**src/rtl/absorb_unit.sv**
```systemverilog
// Purpose: collects 64-bit message lanes into one rate-sized block for the Keccak permutation/XOR stage.
// Latency: an accepted lane appears in rate_buf right after its edge; full rises right after the last lane's edge.
// Backpressure: ready drops once the block is full; lanes offered while full are dropped until reset.
module absorb_unit #(
    parameter int RATE_BITS = 1088
) (
    input  logic                 clk,
    input  logic                 reset,
    input  logic                 in_valid,
    input  logic [63:0]          in_data,
    output logic                 ready,
    output logic                 full,
    output logic [RATE_BITS-1:0] rate_buf
);

    localparam int WORDS = RATE_BITS / 64;
    localparam int CW    = (WORDS > 1) ? $clog2(WORDS) : 1;
    localparam logic [CW-1:0] LAST_IDX = CW'(WORDS - 1);

    typedef enum logic {
        LOADING = 1'b0,
        FULL    = 1'b1
    } state_t;

    state_t                 state_q, state_d;
    logic [CW-1:0]          cnt_q, cnt_d;
    logic [RATE_BITS-1:0]   buf_q, buf_d;
    logic                   full_q, full_d;

    // Next-state: write the lane at the current slot, advance the counter, and close the block on the last lane.
    always_comb begin
        state_d = state_q;
        cnt_d   = cnt_q;
        buf_d   = buf_q;
        full_d  = full_q;
        if (state_q == LOADING && in_valid) begin
            for (int w = 0; w < WORDS; w++) begin
                if (cnt_q == CW'(w)) begin
                    buf_d[w*64 +: 64] = in_data;
                end
            end
            if (cnt_q == LAST_IDX) begin
                state_d = FULL;
                full_d  = 1'b1;
                cnt_d   = '0;
            end else begin
                cnt_d = cnt_q + 1'b1;
            end
        end
    end

    // State registers; reset wins over a simultaneous lane and discards any partial block.
    always_ff @(posedge clk) begin
        if (reset) begin
            state_q <= LOADING;
            cnt_q   <= '0;
            buf_q   <= '0;
            full_q  <= 1'b0;
        end else begin
            state_q <= state_d;
            cnt_q   <= cnt_d;
            buf_q   <= buf_d;
            full_q  <= full_d;
        end
    end

    // ready comes straight from the state register so nothing combinational loops back from in_valid.
    assign ready    = (state_q == LOADING);
    assign full     = full_q;
    assign rate_buf = buf_q;

endmodule

```
**config.mk**
```make
export PLATFORM = asap7
export DESIGN_NAME = absorb_unit
export DESIGN_NICKNAME = d
export VERILOG_FILES = /design/src/rtl/absorb_unit.sv
export SDC_FILE = /design/constraint.sdc
export NUM_CORES = 2
export LEC_CHECK = 0
export ABC_CLOCK_PERIOD_IN_PS = 810
export BUFFER_PORTS_ARGS = -buffer_cell BUFx2_ASAP7_75t_R
export CORE_AREA = 1 1 38.1 38.3
export CORNER = TC
export CTS_CLUSTER_DIAMETER = 15
export DETAILED_ROUTE_END_ITERATION = 12
export DIE_AREA = 0 0 39.1 39.3
export PLACE_DENSITY = 0.81
export REMOVE_ABC_BUFFERS = 1
export SLEW_MARGIN = 20
export SYNTH_ARGS = -nofsm -noshare
export SYNTH_HDL_FRONTEND = slang
export SYNTH_SLANG_ARGS = --single-unit
```
**constraint.sdc**
```tcl
# times in ps, capacitances in fF
create_clock -name clk -period 810 [get_ports clk]
set_clock_uncertainty 10 [all_clocks]
set_input_delay 162 -clock clk [delete_from_list [all_inputs] [get_ports clk]]
set_output_delay 162 -clock clk [all_outputs]
set_load 5 [all_outputs]
```
; ---- After elaboration in Yosys (flattened, before gate mapping)
; Cells that the tools add are included.
[op_classes]
reduce_logical = 19
n_addsub = 1
bitwise_logic = 1
eq_ne = 16
mux = 1
[op_table]
columns = op, count
row1 = $eq 5x4->1 const B, 8
row2 = $reduce_and 2->1, 17
row3 = $eq 5x3->1 const B, 4
row4 = $eq 5x2->1 const B, 2
row5 = $add 5x1->5 const B, 1
row6 = $eq 5x1->1 const B, 1
row7 = $eq 5x5->1 const B, 1
row8 = $logic_not 5->1, 1
row9 = $mux 5, 1
row10 = $logic_and 1x1->1, 1
row11 = $not 1->1, 1
[totals]
out_inout_bits = 1090
reg_bits = 1094
word_cells = 57
in_bits = 67

; ---- Longest topological paths before layout
[logic_depth]
word_depth = 3
ltp_mapped = 7
depth_no_buf = 4

; ---- Least setup slack after synthesis
; Ideal clock, no wire load.
[synth_path]
path_type = input to register
start = in in_valid
end = reg buf_q[583] (netlist: rate_buf[583])
required_ps = 779.9
path_stages = 7
arrival_time_ps = 345.4
path_buffers = 3
slack_ps = 434.5
setup_ps = 20.1
path_cell_list = BUFx6f > NAND2x2 > OR5x1 > BUFx12f > BUFx12f > NAND2x1 > OA211x2
[synth_via]
elab_chain_len = 2
[synth_rtl]
columns = element, line
row1 = from (decl), 9  ; input logic in_valid,
row2 = $logic_and 1x1->1, 36  ; if (state_q == LOADING && in_valid) begin
row3 = $reduce_and 2->1 (no line), --
row4 = to (signal assigned), 62  ; buf_q <= buf_d;
row5 = to (decl), 27  ; logic [RATE_BITS-1:0] buf_q, buf_d;
; Every way passes these cells.
; A chain may end at the register's enable or synchronous reset.

; ---- Final worst setup path
[layout_path]
start = reg cnt_q[4]
end = reg buf_q[1015] (netlist: rate_buf[1015])
[layout_via]
elab_chain_len = 2
[layout_rtl]
columns = element, line
row1 = from (decl), 26  ; logic [CW-1:0] cnt_q, cnt_d;
row2 = from (signal assigned), 61  ; cnt_q <= cnt_d;
row3 = $eq 5x4->1, 38  ; if (cnt_q == CW'(w)) begin
row4 = $reduce_and 2->1 (no line), --
; Every way passes these cells.

==> flow_summary.html <==
<table>
<tr><th>Metric</th><th>Value</th></tr>
<tr><th colspan="2">Yosys</th></tr>
<tr><td>Synth Cell Area</td><td>635 um2</td></tr>
<tr><td>Largest cells by area after synthesis</td><td>DFFHQNx1 (50%), OA211x2 (20%), NAND2x1 (12%)</td></tr>
<tr><td>Leading post-synthesis cells by instance count</td><td>INVx1 (1095), DFFHQNx1 (1094), OA211x2 (1089)</td></tr>
<tr><td>Count of state elements after synthesis</td><td>1094</td></tr>
<tr><td>Syn avg cell area</td><td>0.131 um2</td></tr>
<tr><td>Share of synthesized flip-flops with an asynchronous set or reset</td><td>0</td></tr>
<tr><td>Fraction of synthesized cell area taken by the top area cell type</td><td>0.502</td></tr>
<tr><td>Dominant cell by count in the synthesized netlist</td><td>INVx1</td></tr>
<tr><td>Fraction of the yosys area taken by sequential cells</td><td>0.502</td></tr>
<tr><td>Cell count after synthesis</td><td>4859</td></tr>
<tr><td>Synth warnings</td><td>1</td></tr>
<tr><td>Library cell with the largest summed area after synthesis</td><td>DFFHQNx1</td></tr>
<tr><td>Primary flip-flop cell chosen by synthesis mapping</td><td>DFFHQNx1</td></tr>
<tr><td>Number of distinct standard cells referenced by the synthesized netlist</td><td>28</td></tr>
<tr><th colspan="2">Placement</th></tr>
<tr><td>Post-placement cell area</td><td>699 um2</td></tr>
<tr><td>Global placement routability congestion</td><td>0.586</td></tr>
<tr><td>Post-Place Cells</td><td>5994</td></tr>
<tr><td>Detail Placement HPWL</td><td>12800 um</td></tr>
<tr><td>Number of port buffers</td><td>1156</td></tr>
<tr><th colspan="2">Setup path</th></tr>
<tr><td>CP top delay family</td><td>buffers and inverters</td></tr>
<tr><td>Critical path fanouts, max</td><td>48</td></tr>
<tr><td>Master of the slowest instance on the critical path</td><td>NAND2x1</td></tr>
<tr><td>Critical Path End Type</td><td>flip-flop</td></tr>
<tr><td>Most repeated library cell on the critical path</td><td>BUFx3</td></tr>
<tr><td>Number of buffer and inverter stages on the critical path</td><td>2</td></tr>
<tr><td>Critical path data required time</td><td>890 ps</td></tr>
<tr><td>Worst R2R Setup Slack</td><td>282 ps</td></tr>
<tr><td>Delay of the slowest critical-path stage</td><td>124 ps</td></tr>
<tr><td>Critical Path Source Type</td><td>flip-flop</td></tr>
<tr><td>Critical Path AT</td><td>608 ps</td></tr>
<tr><td>Cell-by-cell trace of the critical path</td><td>BUFx3 -&gt; NAND2x1 -&gt; BUFx3 -&gt; OA211x2</td></tr>
<tr><td>Category of the critical setup timing path</td><td>reg2reg</td></tr>
<tr><th colspan="2">Global route</th></tr>
<tr><td>All-layer global routing usage</td><td>0.136</td></tr>
<tr><td>Total congestion overflow after global routing</td><td>0</td></tr>
<tr><td>Maximum number of pins on one net before global-route repair</td><td>238</td></tr>
<tr><td>Wire length of the first global-routing pass</td><td>25900 um</td></tr>
<tr><td>Vias in the first global route</td><td>41753</td></tr>
<tr><th colspan="2">Die</th></tr>
<tr><td>Number of rows created at floorplan</td><td>137</td></tr>
<tr><td>Starting density of the core</td><td>0.464</td></tr>
<tr><td>DIE WIDTH</td><td>39.1 um</td></tr>
<tr><td>Core Area</td><td>1370 um2</td></tr>
<tr><td>Top-level port count</td><td>1157</td></tr>
<tr><td>Die area</td><td>1540 um2</td></tr>
<tr><td>Y dimension of the die</td><td>39.3 um</td></tr>
<tr><th colspan="2">Cells and area</th></tr>
<tr><td>Final instance count without filler cells</td><td>6106</td></tr>
<tr><td>Number of filler instances in the final layout</td><td>6172</td></tr>
<tr><td>Fin area</td><td>727 um2</td></tr>
<tr><td>End-of-flow core utilization</td><td>0.531</td></tr>
<tr><td>Area growth from synthesis to layout</td><td>14.5%</td></tr>
<tr><td>Net count reported at finish</td><td>5784</td></tr>
<tr><td>N_diodes</td><td>0</td></tr>
<tr><td>Fraction of final layout cells sized beyond drive strength 1</td><td>0.426</td></tr>
<tr><th colspan="2">Power</th></tr>
<tr><td>Areal power density over the cells</td><td>4180 nW/um2</td></tr>
<tr><td>Switch share</td><td>0.244</td></tr>
<tr><td>Comb power frac</td><td>0.065</td></tr>
<tr><td>Part of the power in registers</td><td>0.540</td></tr>
<tr><td>Net Sw Power</td><td>742 uW</td></tr>
<tr><td>VDD IR max</td><td>2.87 mV</td></tr>
<tr><td>Fraction of power consumed by the clock network</td><td>0.395</td></tr>
<tr><td>Reported leakage power</td><td>0.781 uW</td></tr>
<tr><td>Cell-internal power</td><td>2300 uW</td></tr>
<tr><th colspan="2">CTS</th></tr>
<tr><td>Clock tree from TritonCTS</td><td>done</td></tr>
<tr><td>PostCTS Resize Cnt</td><td>0</td></tr>
<tr><td>Hold-fix buffer count after cts</td><td>0</td></tr>
<tr><td>Clock sinks</td><td>1094</td></tr>
<tr><td>Clock Pin Slew Worst Setup and Hold Paths</td><td>20 ps</td></tr>
<tr><td>Insertion delay of the later-clocked pin in the worst-skew pair</td><td>114 ps</td></tr>
<tr><td>Clock Root Buffer</td><td>BUFx8</td></tr>
<tr><td>Buffers from clock root to sink, at most</td><td>3</td></tr>
<tr><td>TritonCTS buffer count</td><td>58</td></tr>
<tr><td>Buffers inserted during post-CTS setup optimization</td><td>0</td></tr>
<tr><td>Total number of H-tree levels</td><td>2</td></tr>
<tr><th colspan="2">Timing</th></tr>
<tr><td>Finish-stage setup viols</td><td>0</td></tr>
<tr><td>Rel. slew slack</td><td>0.101</td></tr>
<tr><td>Count of endpoints failing hold in the final timing report</td><td>0</td></tr>
<tr><td>Max-slew violations</td><td>0</td></tr>
<tr><td>Peak clock frequency supported by timing</td><td>1.89 GHz</td></tr>
<tr><td>Fin Setup TNS</td><td>0 ps</td></tr>
<tr><td>Min cycle time layout</td><td>528 ps</td></tr>
<tr><td>Tcrit/Tclk final</td><td>0.652</td></tr>
<tr><td>Worst-Margin Slew</td><td>288 ps</td></tr>
<tr><td>Unrepaired setup endpoints after global routing</td><td>no</td></tr>
<tr><th colspan="2">Route</th></tr>
<tr><td>Number of design-rule violations left by the first detailed-router iteration</td><td>1524</td></tr>
<tr><td>Avg Vias per Cell</td><td>8.03</td></tr>
<tr><td>Routed wire length</td><td>18500 um</td></tr>
<tr><td>M4 Wirelength</td><td>3320 um</td></tr>
<tr><td>Total DRC errors in the routed layout</td><td>0</td></tr>
<tr><td>Count of nets left with antenna violations after detail routing</td><td>0</td></tr>
<tr><td>Vias after detailed routing</td><td>49046</td></tr>
<tr><td>Mean routed wirelength per cell</td><td>3.03 um</td></tr>
<tr><td>M2 routed wirelength after detailed routing</td><td>5790 um</td></tr>
<tr><td>1st-pass router iterations</td><td>4</td></tr>
<tr><td>Sum of M3 wire segment lengths after detailed routing</td><td>8570 um</td></tr>
<tr><th colspan="2">Status</th></tr>
<tr><td>Run status</td><td>finished clean</td></tr>
<tr><th colspan="2">Run</th></tr>
<tr><td>Max Cap Viol</td><td>0</td></tr>
<tr><th colspan="2">Min path</th></tr>
<tr><td>Type of the worst min-delay path</td><td>in2reg</td></tr>
</table>
==> path summary, 6_finish.rpt <==
| check | from | to | depth (start not counted) |
|---|---|---|---|
| worst max-delay path | cnt_q[4] | rate_buf[1015] | 4 |
| worst min-delay path | reset | full | 2 |
| worst max register to register | cnt_q[4] | rate_buf[1015] | 4 |
| worst min register to register | rate_buf[326] | rate_buf[326] | 2 |
==> placed cells by master (no fill, tap or decap), drive strengths merged <==
master	instances
NAND2	903
OA211	1089
AOI21	1
AND3	2
BUF	1331
INV	1113
XNOR2	2
DFFHQN	1094
OR3	3
CKINVDC	4
NAND3	2
OR2	1
AND2	1
OA21	1
OAI21	1
OR5	6
AND4	3
OR4	9
AND5	1
AO21	193
NOR2	3
==> cells by family (layout without fill, tap and decap cells) <==
| logic type | after synthesis | count (layout) | synth area share |
|---|---|---|---|
| compound gates | 1285 | 1285 | 0.227 |
| xor+xnor | 2 | 2 | 0.000505 |
| buf+inv | 1544 | 2448 | 0.140 |
| flops | 1094 | 1094 | 0.502 |
| simple gates | 934 | 934 | 0.130 |
==> per-stage QoR <==
stage          hold WS, ps  total power (uW)  worst slack [ps]
2_1_floorplan         71.1              1840             -1473
3_3_place_gp          72.5              1900               296
3_5_place_dp          72.1              1900               293
4_1_cts               49.8              3040               291
5_1_grt               52.6              3090               272
6_report              61.0              3040               282
==> sequential cells by signal, indices dropped and copies added, names as in the netlist <==
signal,count
rate_buf,1088
cnt_q,5
full,1
==> power by group through the flow <==
stage / Sequential [uW] / Clock [uW] / Combinational [uW]
after floorplan: 1700 / 0 / 136
after global placement: 1700 / 0 / 193
after global routing: 1640 / 1240 / 205
final: 1640 / 1200 / 199
after CTS: 1650 / 1200 / 194
after detailed placement: 1700 / 0 / 193
==> metal layers <==
layer	share of wire	vias to the layer above	GRT usage
M7	0.00049	-	0.000326
M6	0.0011	8	0
M5	0.043	22	0.0294
M4	0.18	884	0.0615
M3	0.46	4931	0.270
M2	0.31	25983	0.305
M1	-	17218	-
==> area by class of cell <==
cell class	instances	area, um2	share of cell area
Clock buffer	85	22.8	0.0314
Timing Repair Buffer	1246	97.1	0.133
Sequential cell	1094	319	0.439
Multi-Input combinational cell	2221	227	0.312
Tap cell	343	10.0	0.0138
Clock inverter	21	3.30	0.00453
Inverter	1096	48.0	0.0660
Power figures use the tool's default switching activity.
